<file path="src/rtl/ws2812b_meter_seq.sv">
// Purpose : WS2812B bar-graph driver; streams shadowed MAX_LEDS-deep colour frames onto DOUT.
// Latency : first data edge one cycle after the latch/reset gap; frame_done one cycle after last bit.
// Backpr. : none; frames run free while enable is high, a started frame always completes.
//
// Ports:
//   clk, reset_n          clock, asynchronous active-low reset
//   enable                run frames back-to-back while high (sampled at end of RESET)
//   colors[24*SEG_N]      band s colour at [24*s +: 24], sent MSB first
//   seg_ends[16*SEG_N]    band s covers LED indices below seg_ends[16*s +: 16]
//   on_count, max_count   lit LEDs / driven LEDs for the next frame
//   busy                  high while in RESET or DATA
//   frame_done            one-cycle pulse entering RESET after a frame
//   DOUT                  serial data to the strip
module ws2812b_meter_seq #(
    parameter int CLK_PERIOD_NS = 10,
    parameter int SEG_N         = 4,
    parameter int MAX_LEDS      = 256,
    parameter int T0H_NS        = 400,
    parameter int T0L_NS        = 850,
    parameter int T1H_NS        = 800,
    parameter int T1L_NS        = 450,
    parameter int RESET_NS      = 100000,
    parameter int CNT_W         = 16
) (
    input  logic                  clk,
    input  logic                  reset_n,
    input  logic                  enable,
    input  logic [24*SEG_N-1:0]   colors,
    input  logic [16*SEG_N-1:0]   seg_ends,
    input  logic [15:0]           on_count,
    input  logic [15:0]           max_count,
    output logic                  busy,
    output logic                  frame_done,
    output logic                  DOUT
);

    localparam logic [CNT_W-1:0] T0H_CYC  = CNT_W'(T0H_NS / CLK_PERIOD_NS);
    localparam logic [CNT_W-1:0] T1H_CYC  = CNT_W'(T1H_NS / CLK_PERIOD_NS);
    localparam logic [CNT_W-1:0] T0_LAST  = CNT_W'((T0H_NS / CLK_PERIOD_NS) + (T0L_NS / CLK_PERIOD_NS) - 1);
    localparam logic [CNT_W-1:0] T1_LAST  = CNT_W'((T1H_NS / CLK_PERIOD_NS) + (T1L_NS / CLK_PERIOD_NS) - 1);
    localparam logic [CNT_W-1:0] RST_LAST = CNT_W'((RESET_NS / CLK_PERIOD_NS) - 1);
    localparam logic [15:0]      MAX_LEDS_W = 16'(MAX_LEDS);

    typedef enum logic [1:0] {
        S_IDLE,
        S_RESET,
        S_DATA
    } state_t;

    state_t               state;
    state_t               nextState;

    logic [CNT_W-1:0]     cnt;
    logic [15:0]          ledIdx;
    logic [4:0]           bitIdx;
    logic [23:0]          curColor;

    logic [24*SEG_N-1:0]  shColors;
    logic [16*SEG_N-1:0]  shSegEnds;
    logic [15:0]          shEffOn;
    logic [15:0]          shEffMax;

    logic [15:0]          liveEffMax;
    logic [15:0]          liveEffOn;
    logic                 curBit;
    logic [CNT_W-1:0]     hiCyc;
    logic [CNT_W-1:0]     bitLastCnt;
    logic                 rstLast;
    logic                 bitLast;
    logic                 lastLed;
    logic                 frameEmpty;
    logic                 dataEnd;
    logic [23:0]          nextColor;
    logic [23:0]          firstColor;

    // Lowest-numbered band whose end lies above idx wins; if none does the
    // top band is used. Anything at or past the lit count is black.
    function automatic logic [23:0] ledColor(
        input logic [15:0]          idx,
        input logic [24*SEG_N-1:0]  cols,
        input logic [16*SEG_N-1:0]  ends,
        input logic [15:0]          onLimit
    );
        logic [23:0] c;
        c = cols[24*(SEG_N-1) +: 24];
        for (int s = SEG_N - 1; s >= 0; s--) begin
            if (idx < ends[16*s +: 16]) begin
                c = cols[24*s +: 24];
            end
        end
        if (idx >= onLimit) begin
            c = 24'h000000;
        end
        return c;
    endfunction

    always_comb begin
        liveEffMax = (max_count > MAX_LEDS_W) ? MAX_LEDS_W : max_count;
        liveEffOn  = (on_count > liveEffMax) ? liveEffMax : on_count;
        curBit     = curColor[5'd23 - bitIdx];
        hiCyc      = curBit ? T1H_CYC : T0H_CYC;
        bitLastCnt = curBit ? T1_LAST : T0_LAST;
        rstLast    = (cnt == RST_LAST);
        bitLast    = (cnt == bitLastCnt);
        lastLed    = (ledIdx == shEffMax - 16'd1);
        frameEmpty = (shEffMax == 16'd0);
        // An empty frame spends a single DATA cycle with DOUT low, then reports done.
        dataEnd    = frameEmpty || (bitLast && (bitIdx == 5'd23) && lastLed);
        // The following LED's colour is resolved while the current one shifts
        // out, so LED boundaries carry no idle cycle.
        nextColor  = ledColor(ledIdx + 16'd1, shColors, shSegEnds, shEffOn);
        // LED 0 is resolved from the live inputs in the same cycle they are shadowed.
        firstColor = ledColor(16'd0, colors, seg_ends, liveEffOn);
    end

    always_ff @(posedge clk or negedge reset_n) begin
        if (!reset_n) begin
            state <= S_IDLE;
        end else begin
            state <= nextState;
        end
    end

    always_comb begin
        nextState = state;
        busy      = 1'b0;
        DOUT      = 1'b0;
        case (state)
            S_IDLE: begin
                if (enable) begin
                    nextState = S_RESET;
                end
            end
            S_RESET: begin
                busy = 1'b1;
                if (rstLast) begin
                    nextState = enable ? S_DATA : S_IDLE;
                end
            end
            S_DATA: begin
                busy = 1'b1;
                DOUT = !frameEmpty && (cnt < hiCyc);
                if (dataEnd) begin
                    nextState = S_RESET;
                end
            end
            default: begin
                nextState = S_IDLE;
            end
        endcase
    end

    always_ff @(posedge clk or negedge reset_n) begin
        if (!reset_n) begin
            cnt        <= '0;
            ledIdx     <= '0;
            bitIdx     <= '0;
            curColor   <= '0;
            shColors   <= '0;
            shSegEnds  <= '0;
            shEffOn    <= '0;
            shEffMax   <= '0;
            frame_done <= 1'b0;
        end else begin
            frame_done <= 1'b0;
            case (state)
                S_IDLE: begin
                    cnt <= '0;
                end
                S_RESET: begin
                    if (rstLast) begin
                        cnt <= '0;
                        if (enable) begin
                            shColors  <= colors;
                            shSegEnds <= seg_ends;
                            shEffOn   <= liveEffOn;
                            shEffMax  <= liveEffMax;
                            ledIdx    <= '0;
                            bitIdx    <= '0;
                            curColor  <= firstColor;
                        end
                    end else begin
                        cnt <= cnt + 1'b1;
                    end
                end
                S_DATA: begin
                    if (dataEnd) begin
                        frame_done <= 1'b1;
                        cnt        <= '0;
                    end else if (bitLast) begin
                        cnt <= '0;
                        if (bitIdx == 5'd23) begin
                            bitIdx   <= '0;
                            ledIdx   <= ledIdx + 16'd1;
                            curColor <= nextColor;
                        end else begin
                            bitIdx <= bitIdx + 5'd1;
                        end
                    end else begin
                        cnt <= cnt + 1'b1;
                    end
                end
                default: begin
                    cnt <= '0;
                end
            endcase
        end
    end

endmodule

</file>
<file path="config.mk">
export PLATFORM = asap7
export DESIGN_NAME = ws2812b_meter_seq
export DESIGN_NICKNAME = d
export VERILOG_FILES = /design/src/rtl/ws2812b_meter_seq.sv
export SDC_FILE = /design/constraint.sdc
export NUM_CORES = 1
export LEC_CHECK = 0
export BUFFER_PORTS_ARGS = -buffer_cell BUFx3_ASAP7_75t_R
export CORE_ASPECT_RATIO = 1.5
export CORE_UTILIZATION = 54
export CORNER = TC
export DETAILED_ROUTE_END_ITERATION = 10
export PLACE_DENSITY = 0.79
export SLEW_MARGIN = 20
export SYNTH_ARGS = -nofsm -noshare
export SYNTH_HDL_FRONTEND = slang
export SYNTH_SLANG_ARGS = --single-unit
</file>
<file path="constraint.sdc">
# times in ps, capacitances in fF
create_clock -name clk -period 530 [get_ports clk]
set_input_delay 106 -clock clk [delete_from_list [all_inputs] [get_ports clk]]
set_output_delay 106 -clock clk [all_outputs]
set_load 5 [all_outputs]
</file>
# After elaboration in Yosys (flattened, before gate mapping)
# Cells that the tools add are included.
word_totals:
  mem_bits_rw: 0
  memories: 0
  rom_bits: 0
  in_bits: 195
  latchBits: 0
  ff_bits: 240
  output_inout_bits: 3
op_classes:
  n_mul: 0
  shift: 0
  n_reduce_logical: 13
  addsub: 5
  bitwise: 0
  n_mux: 44
  div_mod_pow: 0
  n_eq_ne: 13
  magnitude_cmp: 12
op_table:
  columns: ["cell", "count"]
  rows:
  - ["$mux 24", 13]
  - ["$mux 16", 10]
  - ["$pmux 16 s2", 2]
  - ["$lt 1x16->1 const A", 3]
  - ["$lt 16x16->1", 3]
  - ["$pmux 24 s2", 1]
  - ["$add 16x1->16 const B", 2]
  - ["$mux 5", 5]
  - ["$eq 16x14->1 const B", 1]
  - ["$eq 16x16->1", 1]
  - ["$eq 16x7->1 const B", 1]
  - ["$ge 1x16->1 const A", 1]
  - ["$ge 16x16->1", 1]
  - ["$gt 16x16->1", 1]
  - ["$gt 16x9->1 const B", 1]
  - ["$logic_not 16->1", 1]
  - ["$lt 16x7->1", 1]
  - ["$sub 16x1->16 const B", 1]
  - ["$ne 2x2->1 const B", 7]
  - ["$pmux 5 s2", 1]
  - ["$mux 2", 4]
  - ["$mux 7", 1]
  - ["$lt 5x6->1 const B", 1]
  - ["$pmux 2 s3", 1]
  - ["other kinds (16)", 23]

# Depth between registers and ports, before layout
# Gate-level depths: netlist of run 1.
depth:
  depth_word: 10
  mapped_depth: 16
  depth_no_buf: 12

# Least setup slack after synthesis of run 1
# Ideal clock, no wire load.
synth_timing:
  path_kind: "flip-flop to flip-flop"
  start: "reg ledIdx[3]"
  end: "reg curColor[10]"
  stages_incl_launch_ff: 16
  period_less_slack_ps: 577.5
  path_slack_ps: -47.5
  setup_time_ps: 27.7
  t_arrival_ps: 549.7
  required_time_ps: 502.3
  cell_sequence: "DFFASRHQNx1 > BUFx6f > OR5x1 > BUFx3 > OR5x1 > NOR2x1 > XNOR2x2 > AO221x1 > OA33x2 > AO32x1 > MAJx2 > BUFx3 > OA211x2 > AO211x2 > AO221x1 > AOI22x1"
synth_between:
  elab_chain_len: 10
synth_lines:
  columns: ["item", "line_no", "rtl"]
  rows:
  - ["start: declaration", "54", "logic [15:0] ledIdx;"]
  - ["start signal: assignment", "194", "ledIdx <= ledIdx + 16'd1;"]
  - ["$add 16x1->16", "111", "nextColor = ledColor(ledIdx + 16'd1, shColors, shSegEnds, shEffOn);"]
  - ["$lt 16x16->1", "87", "if (idx < ends[16*s +: 16]) begin"]
  - ["$mux 24 (3 in a row)", "87", null]
  - ["$mux 24", "91", "if (idx >= onLimit) begin"]
  - ["$mux 24", "192", "if (bitIdx == 5'd23) begin"]
  - ["$mux 24", "190", "end else if (bitLast) begin"]
  - ["$mux 24", "187", "if (dataEnd) begin"]
  - ["$pmux 24 s2", "166", "case (state)"]
  - ["end signal: assignment", "180", "curColor <= firstColor;"]
  - ["end signal: assignment", "195", "curColor <= nextColor;"]
  - ["end: declaration", "56", "logic [23:0] curColor;"]
# Parallel ways exist; a longest one is shown, timed or not. The select of a mux whose other input is x is not followed.
# A chain may end at the register's enable or synchronous reset.

# Worst setup path after layout of run 1
layout_timing:
  start: "reg ledIdx[1]"
  end: "reg curColor[16]"
# Same word-level chain as after synthesis.

==> out/metrics.yaml, run 1 <==
yosys:
  yosysSeqAreaShare_pct: 40.51
  ys_seq_elements: 226
  synthAdderAreaFrac_pct: 0.4343
  netlist_top_cells_area: "DFFASRHQNx1, AO21x1, NOR2x1"
  synthSimpleGateAreaFrac_pct: 18.76
  synthArstFlopShare_pct: 100.0
  yosys.area.top_type: "DFFASRHQNx1"
  netlist_area_um2: 211.5
  synth_warnings: 1
  postSynthCellCount: 1481
  synth_most_common_cell: "AO21x1"
  synth_top_area_share_pct: 40.51
  synthXorXnorAreaFrac_pct: 2.199
  avgSynthCellArea_um2: 0.1428
  synth_common_cells: "AO21x1, DFFASRHQNx1, NOR2x1, BUFx2, INVx1"
  synth_compound_area_share_pct: 32.04
  ys_types: 41
  synth_ff_type: "DFFASRHQNx1"
  synth_comb_area_leader: "compound AO/OA/AOI/OAI gates"
drt:
  routed_via_density: 7.685
  drtIter0Drc: 354
  firstDrtPassIters: 4
  wl_per_cell_um: 2.324
  drc: 0
  postRouteAntennaNets: 0
  vias: 16190
  wirelength_um: 4895
floorplanning:
  design.die.area_um2: 476.4
  core_area_um2: 386.7
  die_w_um: 18.16
  start_util_pct: 54.69
  fp-row-count: 89
  fp.dieH_um: 26.24
  ios: 198
placement:
  placed_area_um2: 244.8
  port_buffers: 181
  place.gp.congestion: 0.6204
  dp_hpwl_um: 3833
run_status:
  failed_checks: "setup timing"
  status: "finished, violations left"
sta:
  slew_violations: 0
  worst_slew_pin_slew_ps: 189.6
  maxSlewHeadroom_pct: 40.76
  setup_viol: 24
  hold_viol_final: 0
  rsz0062_at_grt: "true"
  final.setup.worst_slack_ps: -28.02
  hold_ws_ps: 27.68
  fin_crit_ps: 558.0
  fin_crit_sh_pct: 105.3
  fmaxAchievable_mhz: 1792
  clock_skew_ps: 7.875
global_route:
  grt_usage_pct: 12.26
  grt_pass1_vias: 15260
  grt_pass1_wl_um: 7663
  grt_max_degree: 146
  grt_overflow: 0
min_path:
  hold_class: "input port to async pin"
flow_run:
  cap_violations: 0
clock_tree:
  holdBufCountCts: 0
  cts_buffers: 14
  clkTransAtPathRegs_ps: 16
  root_buffer: "BUFx8"
  clkLatencyLatePin_ps: 85
  h-tree-depth: 1
  cts_num_sinks: 226
  cts_buffer_depth: 3
  cts_tree: "built"
cells_and_area:
  nFillCells: 1986
  drive_above_1_share_pct: 31.28
  area_growth_syn_to_layout_pct: 19.96
  diodes: 0
  final_area_um2: 253.7
  layout.nets: 2116
setup_path:
  worstPathRequired_ps: 592
  crit_type: "flip-flop to flip-flop"
  crit_arrival_ps: 620
  endpoint_kind: "flip-flop"
  cp_max_fo: 13
  worstSetupStartpointType: "flip-flop"
pwr:
  peakVddDrop_mv: 4.681
  power_leakage_nw: 227.9
  power.density_nw_per_um2: 3553
-- critical path, cell delays in order (launching register included) --
cell,delay (ps)
DFFASRHQNx1,61
OR5x1,63
BUFx3,34
OR3x2,47
BUFx3,27
AOI21x1,12
OR4x1,20
AOI221x1,22
OA33x2,42
AO32x1,31
MAJx2,37
BUFx6f,28
OA211x2,34
AO211x2,24
AO221x1,31
AOI22x1,15
-- final cells by class --
| class | count | area, um2 | share of cell area (%) |
|---|---|---|---|
| clock inverters | 2 | 0.1458 | 0.05747 |
| clock buffers | 21 | 5.409 | 2.132 |
| inverters | 94 | 4.126 | 1.626 |
| well taps | 178 | 5.190 | 2.046 |
| tie cells | 226 | 9.885 | 3.896 |
| multi-input cells | 1051 | 113.1 | 44.58 |
| flip-flops and latches | 226 | 85.67 | 33.77 |
| repair buffers | 308 | 30.18 | 11.90 |
-- per-stage QoR --
step / instances / worst slack [ps] / setup TNS (ps) / power, W / utilization, %
floorplan: 1706 / -36.41 / -786.1 / 0.0004613 / -
global placement: 2064 / -26.97 / -575.4 / 0.0005184 / 63.31
detailed placement: 2064 / -31.63 / -689.3 / 0.0005192 / 63.31
CTS: 2099 / -27.69 / -609.8 / 0.0008990 / 65.10
global route: 2106 / -37.75 / -864.9 / 0.0009220 / 65.61
finish: 2106 / -28.02 / -618.9 / 0.0009014 / 65.61
-- logic make-up after synthesis --
logic type / count (synthesis)
AO/OA/AOI/OAI: 577
XOR/XNOR: 29
adder cells (fa/ha/maj): 7
buffers and inverters: 203
flip-flops: 226
other: 1
AND/OR/NAND/NOR: 438
-- state kept, by name, summed over array words and instances (netlist names) --
name / flops
bitIdx: 5
cnt: 16
curColor: 24
frame_done: 1
ledIdx: 16
shColors: 96
shEffMax: 9
shEffOn: 9
shSegEnds: 48
state: 2
-- final timing paths --
| kind | startpoint | endpoint | slack [ps] | depth (start not counted) |
|---|---|---|---|---|
| worst max-delay path | ledIdx[1]$_DFFE_PN0P_ | curColor[16]$_DFFE_PN0P_ | -28 | 15 |
| worst min-delay path | reset_n | frame_done$_DFF_PN0_ | 28 | 2 |
| worst max register to register | ledIdx[1]$_DFFE_PN0P_ | curColor[16]$_DFFE_PN0P_ | -28 | 15 |
| worst min register to register | shEffOn[4]$_DFFE_PN0P_ | shEffOn[4]$_DFFE_PN0P_ | 56 | 1 |
| max in group asynchronous | reset_n | shColors[87]$_DFFE_PN0P_ | 361 | 4 |
| min in group clk | colors[72] | shColors[72]$_DFFE_PN0P_ | 39 | 2 |
-- routing by layer --
metal / routed length, um / global-route usage [%] / vias up
M5: 163 / 2.896 / 0
M4: 603 / 3.179 / 110
M7: 0 / 0 / -
M2: 1496 / 25.82 / 8969
M3: 2631 / 27.53 / 1058
M1: - / - / 6048
M6: 0 / 0 / 0
-- placed cells by master (no fill, tap or decap), types with 6 or more instances in the layout --
cell type	netlist	layout
BUFx16f	0	14
AO211x2	25	25
BUFx3	6	272
AO221x1	33	33
OA21x2	17	17
OR4x1	26	26
INVx1	94	93
TIEHIx1	1	226
AO32x1	9	9
OR5x1	12	12
AO22x1	13	13
OA211x2	78	78
XOR2x2	6	6
OAI21x1	19	19
AOI21x1	40	40
AND4x1	15	15
OR2x2	41	41
NAND2x1	42	42
OA22x2	10	10
BUFx6f	5	25
AO21x1	265	264
XNOR2x2	23	23
OR3x1	44	43
AOI221x1	26	26
MAJx2	7	7
AND3x1	70	70
AOI22x1	28	28
DFFASRHQNx1	226	226
AND2x2	49	48
NOR2x1	132	132
BUFx10	0	6
-- power by group --
group	internal, W	leakage [nW]	switching [W]	total [W]
clock network	0.000214	8.48	0.000173	0.000388
logic	0.0000562	177	0.0000583	0.000115
registers	0.000393	42.1	0.00000647	0.000399
total	0.000663	228	0.000238	0.000901
-- what timing repair did --
action                     4_1_cts  5_1_grt
pin swaps                        4        4
setup buffers                    9        3
gates resized for setup          6        5
setup endpoints to repair       28       38
gates cloned                     3        0
(Power assumes the default switching activity.)
==> run 2: changes to the inputs <==
- CELL_PAD_IN_SITES_DETAIL_PLACEMENT: default -> 0
- CELL_PAD_IN_SITES_GLOBAL_PLACEMENT: default -> 1
- CORE_UTILIZATION: 54 -> 44
- CTS_BUF_LIST: default -> BUFx4_ASAP7_75t_R
- PLACE_DENSITY: 0.79 -> default
- PLACE_DENSITY_LB_ADDON: default -> 0.1
==> run 2 against run 1 <==
The flow still finishes with violations (setup timing). Sequential share of layout area shrank 0.29 points. Sequential power is essentially flat. Design area grew 0.86%. Non-clock buffer count grew 4. Global-route usage shrank 0.74 points. Fmax grew 1.9%. Die area grew 21%. First-iteration DRC count grew 20%. Worst hold slack lost 6.4 ps. Via count grew 2.5%. Clock skew shrank 0.44 ps. Register-to-register slack gained 10 ps. Critical endpoint is now curColor[6]$_DFFE_PN0P_.
==> out/metrics.yaml, run 2 (synthesis results as in run 1) <==
cells_and_area:
  seq_area_um2: 85.67  # unchanged
  regMostFlops: "shColors"
  multiInputGateArea_um2: 113.1  # about the same
  nFillCells: 2608  # +31%
  diodes: 0  # unchanged
  reg_top3: "shColors (96), shSegEnds (48), curColor (24)"
  area_growth_syn_to_layout_pct: 20.98
  drive_above_1_share_pct: 33.15  # +1.9 points
  final_area_um2: 255.9  # +0.86%
  layout_common_cells: "AO21x1, BUFx3, DFFASRHQNx1, TIEHIx1, NOR2x1"
  largest_register_ffs: 96  # unchanged
  layout.nets: 2147  # +1.5%
  final_cells: 2180  # +3.5%
drt:
  postRouteAntennaNets: 0  # unchanged
  drtIter0Drc: 424  # +20%
  wirelength_um: 5629  # +15%
  wl_m4_um: 488  # -19%
  firstDrtPassIters: 4  # unchanged
  wl_per_cell_um: 2.582  # +11%
  vias: 16590  # +2.5%
  wirelength_m2_um: 1919  # +28%
  routed_via_density: 7.611  # -0.97%
  drc: 0  # unchanged
  dr_wl_m3_um: 3069  # +17%
setup_path:
  crit_chain: "OR5x1 > OR5x1 > OR5x1 > OR2x2 > XNOR2x2 > XOR2x2 > AO21x1 > OAI21x1 > BUFx6f > BUFx12f > BUFx12f > AO211x2 > AO221x1 > AOI22x1"
  rrSetupSlack_ps: -18  # +10 ps
  endpoint_kind: "flip-flop"
  worstSetupStartpointType: "flip-flop"
  max_stage_delay_ps: 63  # about the same
  critPathTopFamily: "simple AND/OR/NAND/NOR gates"
  crit_arrival_ps: 621  # about the same
  crit_top_cell: "OR5x1"
  cp_max_fo: 6  # -7
  crit_type: "flip-flop to flip-flop"
  cp_num_buf_inv: 3  # unchanged
  worstPathRequired_ps: 603  # +11 ps
  slowest_stage: "OR5x1"
clock_tree:
  root_buffer: "BUFx4"
  cts_tree: "built"
  h-tree-depth: 2  # +1
  cts_buffer_depth: 3  # unchanged
  clkTransAtPathRegs_ps: 18  # +2 ps
  cts_buffers: 41  # +27
  cts_num_sinks: 226  # unchanged
  clkLatencyLatePin_ps: 96  # +11 ps
placement:
  place.gp.congestion: 0.5778  # -6.9%
  placed_area_um2: 246.0  # +0.49%
  port_buffers: 181  # unchanged
  dp_hpwl_um: 4176  # +9.0%
  placed_cells: 2087  # +1.1%
sta:
  worst_slew_pin_slew_ps: 222.6  # +33.02 ps
  setup_viol: 24  # unchanged
  finalSetupTns_ps: -329.2  # +289.7 ps
  maxSlewHeadroom_pct: 30.44  # -10 points
  fin_crit_ps: 547.6  # -10.43 ps
  rsz0062_at_grt: "true"
  fmaxAchievable_mhz: 1826  # +1.9%
  fin_crit_sh_pct: 103.3  # -2.0 points
  clock_skew_ps: 7.438  # -0.4376 ps
  slew_violations: 0  # unchanged
  final.setup.worst_slack_ps: -17.59  # +10.43 ps
  hold_viol_final: 0  # unchanged
run_status:
  status: "finished, violations left"
  failed_checks: "setup timing"
floorplanning:
  fp.dieH_um: 28.85  # +10%
  ios: 198  # unchanged
  core_area_um2: 477.8  # +24%
  design.die.area_um2: 574.2  # +21%
  die_w_um: 19.90  # +9.6%
  start_util_pct: 44.27  # -10 points
  fp-row-count: 99  # +11%
global_route:
  grt_pass1_wl_um: 8286  # +8.1%
  grt_pass1_vias: 15010  # -1.6%
  grt_usage_pct: 11.52  # -0.74 points
  grt_max_degree: 102  # -30%
  grt_overflow: 0  # unchanged
flow_run:
  cap_violations: 0  # unchanged
pwr:
  power.density_nw_per_um2: 3550  # about the same
  peakVddDrop_mv: 1.050  # -78%
  total_power_w: 0.0009083  # +0.77%
  power_leakage_nw: 229.9  # +0.87%
min_path:
  hold_class: "input port to async pin"
==> run 2: power breakdown <==
| group | switching [W] | total [W] | leakage, nW | internal, W |
|---|---|---|---|---|
| Sequential | 0.00000630 | 0.000398 | 42.1 | 0.000392 |
| Clock | 0.000194 | 0.000397 | 7.81 | 0.000203 |
| Combinational | 0.0000590 | 0.000113 | 180 | 0.0000534 |
| Total | 0.000259 | 0.000908 | 230 | 0.000649 |
==> run 2: what timing repair did <==
action                                  in CTS  in global routing
gates cloned                                 2                  4
endpoints found under the setup margin      26                 40
resized for setup                           12                 18
endpoints found under the hold margin        0                  1
hold buffers                                 0                  1
pin swaps                                    5                 10
setup buffers                                2                 11
==> run 2: metrics by stage <==
stage | setup WS (ps) | hold WS (ps) | utilization [%]
5_1_grt | -27.78 | 15.25 | 53.56
4_1_cts | -14.44 | 6.544 | 53.11
6_report | -17.59 | 21.28 | 53.56
2_1_floorplan | -36.41 | 53.93 | -
3_3_place_gp | -15.26 | 57.01 | 51.49
3_5_place_dp | -16.05 | 57.32 | 51.49
==> run 2: final cells by class <==
class	instances	share of cell area (%)
clock inverters	14	0.3305
flip-flops and latches	226	33.48
clock buffers	59	2.353
repair buffers	312	11.90
well taps	198	2.256
multi-input cells	1051	44.19
inverters	94	1.618
tie cells	226	3.863
==> run 2: per-layer routing <==
layer  GRT usage [%]  part of all wire, %
M4             2.586                  8.7
M7                 0                    0
M5             2.346                  2.7
M6                 0                    0
M3             26.28                   55
M2             24.47                   34
==> run 2: worst paths after layout <==
check / startpoint / end / cells after the start
min in group clk: colors[90] / shColors[90]$_DFFE_PN0P_ / 2
worst max register to register: ledIdx[0]$_DFFE_PN0P_ / curColor[6]$_DFFE_PN0P_ / 14
max in group asynchronous: reset_n / shColors[18]$_DFFE_PN0P_ / 3
worst max-delay path: ledIdx[0]$_DFFE_PN0P_ / curColor[6]$_DFFE_PN0P_ / 14
worst min register to register: curColor[8]$_DFFE_PN0P_ / curColor[8]$_DFFE_PN0P_ / 1
worst min-delay path: reset_n / cnt[11]$_DFF_PN0_ / 2
==> run 3: changes to the inputs <==
- SETUP_SLACK_MARGIN: default -> 15.0
==> run 3 against run 2 <==
Worst hold slack worse by 3.2 ps. Sequential power barely moved. Fmax about the same. Clock power down 2%. Setup slack better by 0.078 ps. Largest power group unchanged. The run still ends with setup timing unresolved. Routed wire length down 2.2%. Via count is 0.34% lower.
==> out/metrics.yaml, run 3 (synthesis results as in run 1) <==
run_status:
  status: "finished, violations left"
  failed_checks: "setup timing"
setup_path:
  crit_type: "flip-flop to flip-flop"
  cp_max_fo: 15  # +9
  r2r_cells: 13  # -1
  worstSetupStartpointType: "flip-flop"
  crit_arrival_ps: 622  # +2 ps
  endpoint_kind: "flip-flop"
  rrSetupSlack_ps: -18  # about the same
  worstPathRequired_ps: 605  # +2 ps
cells_and_area:
  seq_area_um2: 85.67  # unchanged
  regMostFlops: "shColors"
  layout_common_cells: "BUFx3, AO21x1, DFFASRHQNx1, TIEHIx1, NOR2x1"
  nFillCells: 2660  # +2.0%
  final_cells: 2183  # +0.14%
  drive_above_1_share_pct: 33.20  # +0.051 points
  reg_top3: "shColors (96), shSegEnds (48), curColor (24)"
  finalCoreUtilization_pct: 53.77  # +0.21 points
  mostFrequentLayoutCell: "BUFx3"
  multiInputGateArea_um2: 113.1  # about the same
  largest_register_ffs: 96  # unchanged
  layout.nets: 2156  # +0.42%
  diodes: 0  # unchanged
  area_growth_syn_to_layout_pct: 21.47
placement:
  placed_cells: 2088  # +0.048%
  pre_cts_ws_ps: -21.82  # -5.777 ps
  port_buffers: 181  # unchanged
  dp_hpwl_um: 4123  # -1.3%
  place.gp.congestion: 0.5741  # -0.64%
pwr:
  power.density_nw_per_um2: 3500  # -1.4%
  seqPwrFrac_pct: 44.4  # +0.5 points
  peakVddDrop_mv: 1.351  # +29%
  internal_power_w: 0.0006464  # -0.37%
  power_leakage_nw: 232.3  # +1.1%
  p_sw_share_pct: 28.09  # -0.46 points
  clkPwrFrac_pct: 43.2  # -0.6 points
  p_switching_w: 0.0002526  # -2.6%
  comb_power_share_pct: 12.4  # about the same
clock_tree:
  cts_tree: "built"
  holdBufCountCts: 0  # unchanged
  h-tree-depth: 2  # unchanged
  clkTransAtPathRegs_ps: 19  # about the same
  cts_buffers: 40  # -2.4%
  root_buffer: "BUFx4"
  cts_num_sinks: 226  # unchanged
  cts_buffer_depth: 3  # unchanged
  clkLatencyLatePin_ps: 97  # about the same
global_route:
  grt_overflow: 0  # unchanged
  grt_usage_pct: 11.44  # -0.087 points
  grt_pass1_wl_um: 8283  # about the same
  grt_max_degree: 132  # +29%
  grt_pass1_vias: 15260  # +1.7%
sta:
  clock_skew_ps: 6.809  # -0.6292 ps
  fmaxAchievable_mhz: 1826  # about the same
  fin_crit_sh_pct: 103.3  # about the same
  rsz0062_at_grt: "true"
  slew_violations: 0  # unchanged
  maxSlewHeadroom_pct: 36.79  # +6.3 points
  final.setup.worst_slack_ps: -17.51  # +0.07820 ps
  worst_slew_pin_slew_ps: 202.3  # -20.32 ps
  setup_viol: 24  # unchanged
  fin_crit_ps: 547.5  # -0.07820 ps
  hold_viol_final: 0  # unchanged
drt:
  routed_via_density: 7.574  # -0.47%
  wl_per_cell_um: 2.522  # -2.3%
  drc: 0  # unchanged
  postRouteAntennaNets: 0  # unchanged
  wirelength_um: 5505  # -2.2%
  firstDrtPassIters: 4  # unchanged
  vias: 16540  # -0.34%
  drtIter0Drc: 382  # -9.9%
floorplanning:
  core_area_um2: 477.8  # unchanged
  die_w_um: 19.90  # unchanged
  design.die.area_um2: 574.2  # unchanged
  start_util_pct: 44.27  # unchanged
  fp.dieH_um: 28.85  # unchanged
  fp-row-count: 99  # unchanged
  ios: 198  # unchanged
flow_run:
  cap_violations: 0  # unchanged
min_path:
  hold_class: "input port to async pin"
-- run 3: cell type report --
type,instances,area share [%]
well taps,198,2.247
tie cells,226,3.848
inverters,94,1.606
repair buffers,322,12.40
clock buffers,59,2.344
multi-input cells,1051,44.04
clock inverters,7,0.1646
flip-flops and latches,226,33.35
-- run 3: what timing repair did --
action,4_1_cts,5_1_grt
setup endpoints to repair,42,42
pin swaps,14,9
resized for setup,21,9
setup buffers,5,16
gates cloned,3,3
-- run 3: metrics by stage --
| stage | total power [W] | TNS [ps] | hold slack [ps] | area, um2 |
|---|---|---|---|---|
| floorplan | 0.0004613 | -786.1 | 53.93 | 221.8 |
| global placement | 0.0005187 | -438.7 | 56.38 | 246.0 |
| detailed placement | 0.0005195 | -430.8 | 56.95 | 246.0 |
| CTS | 0.0009016 | -158.3 | 20.23 | 254.1 |
| global route | 0.0009293 | -535.4 | 11.64 | 256.9 |
| finish | 0.0008992 | -266.3 | 18.11 | 256.9 |
-- run 3: final timing paths --
path | from | to
max | ledIdx[1]$_DFFE_PN0P_ | curColor[19]$_DFFE_PN0P_
min | reset_n | cnt[12]$_DFF_PN0_
max reg2reg | ledIdx[1]$_DFFE_PN0P_ | curColor[19]$_DFFE_PN0P_
min reg2reg | curColor[10]$_DFFE_PN0P_ | curColor[10]$_DFFE_PN0P_
max in group asynchronous | reset_n | shColors[65]$_DFFE_PN0P_
min in group clk | colors[92] | shColors[92]$_DFFE_PN0P_
-- run 3: worst max-delay path, cell delays in order (launching register included) --
cell	delay [ps]
DFFASRHQNx1	63
OR5x1	57
OR5x1	63
NOR2x1	21
XNOR2x2	46
AO221x1	34
OA33x2	35
AO32x1	30
MAJx2	34
BUFx6f	26
OA211x2	35
AO211x2	25
AO221x1	32
AOI22x1	15
-- run 3: per-layer routing --
metal,track usage [%],vias to the layer above,wire [um]
M1,-,6145,-
M2,24.76,9402,1911
M3,25.48,860,2945
M4,2.862,124,498
M5,2.353,2,150
M6,0,2,0
M7,0,-,0
-- run 3: power groups by stage --
| stage | Clock (W) | Combinational, W | Sequential [W] |
|---|---|---|---|
| 2_1_floorplan | 0 | 0.0000507 | 0.000411 |
| 3_3_place_gp | 0 | 0.000109 | 0.000410 |
| 3_5_place_dp | 0 | 0.000109 | 0.000410 |
| 4_1_cts | 0.000393 | 0.000109 | 0.000400 |
| 5_1_grt | 0.000412 | 0.000118 | 0.000399 |
| 6_report | 0.000388 | 0.000112 | 0.000399 |
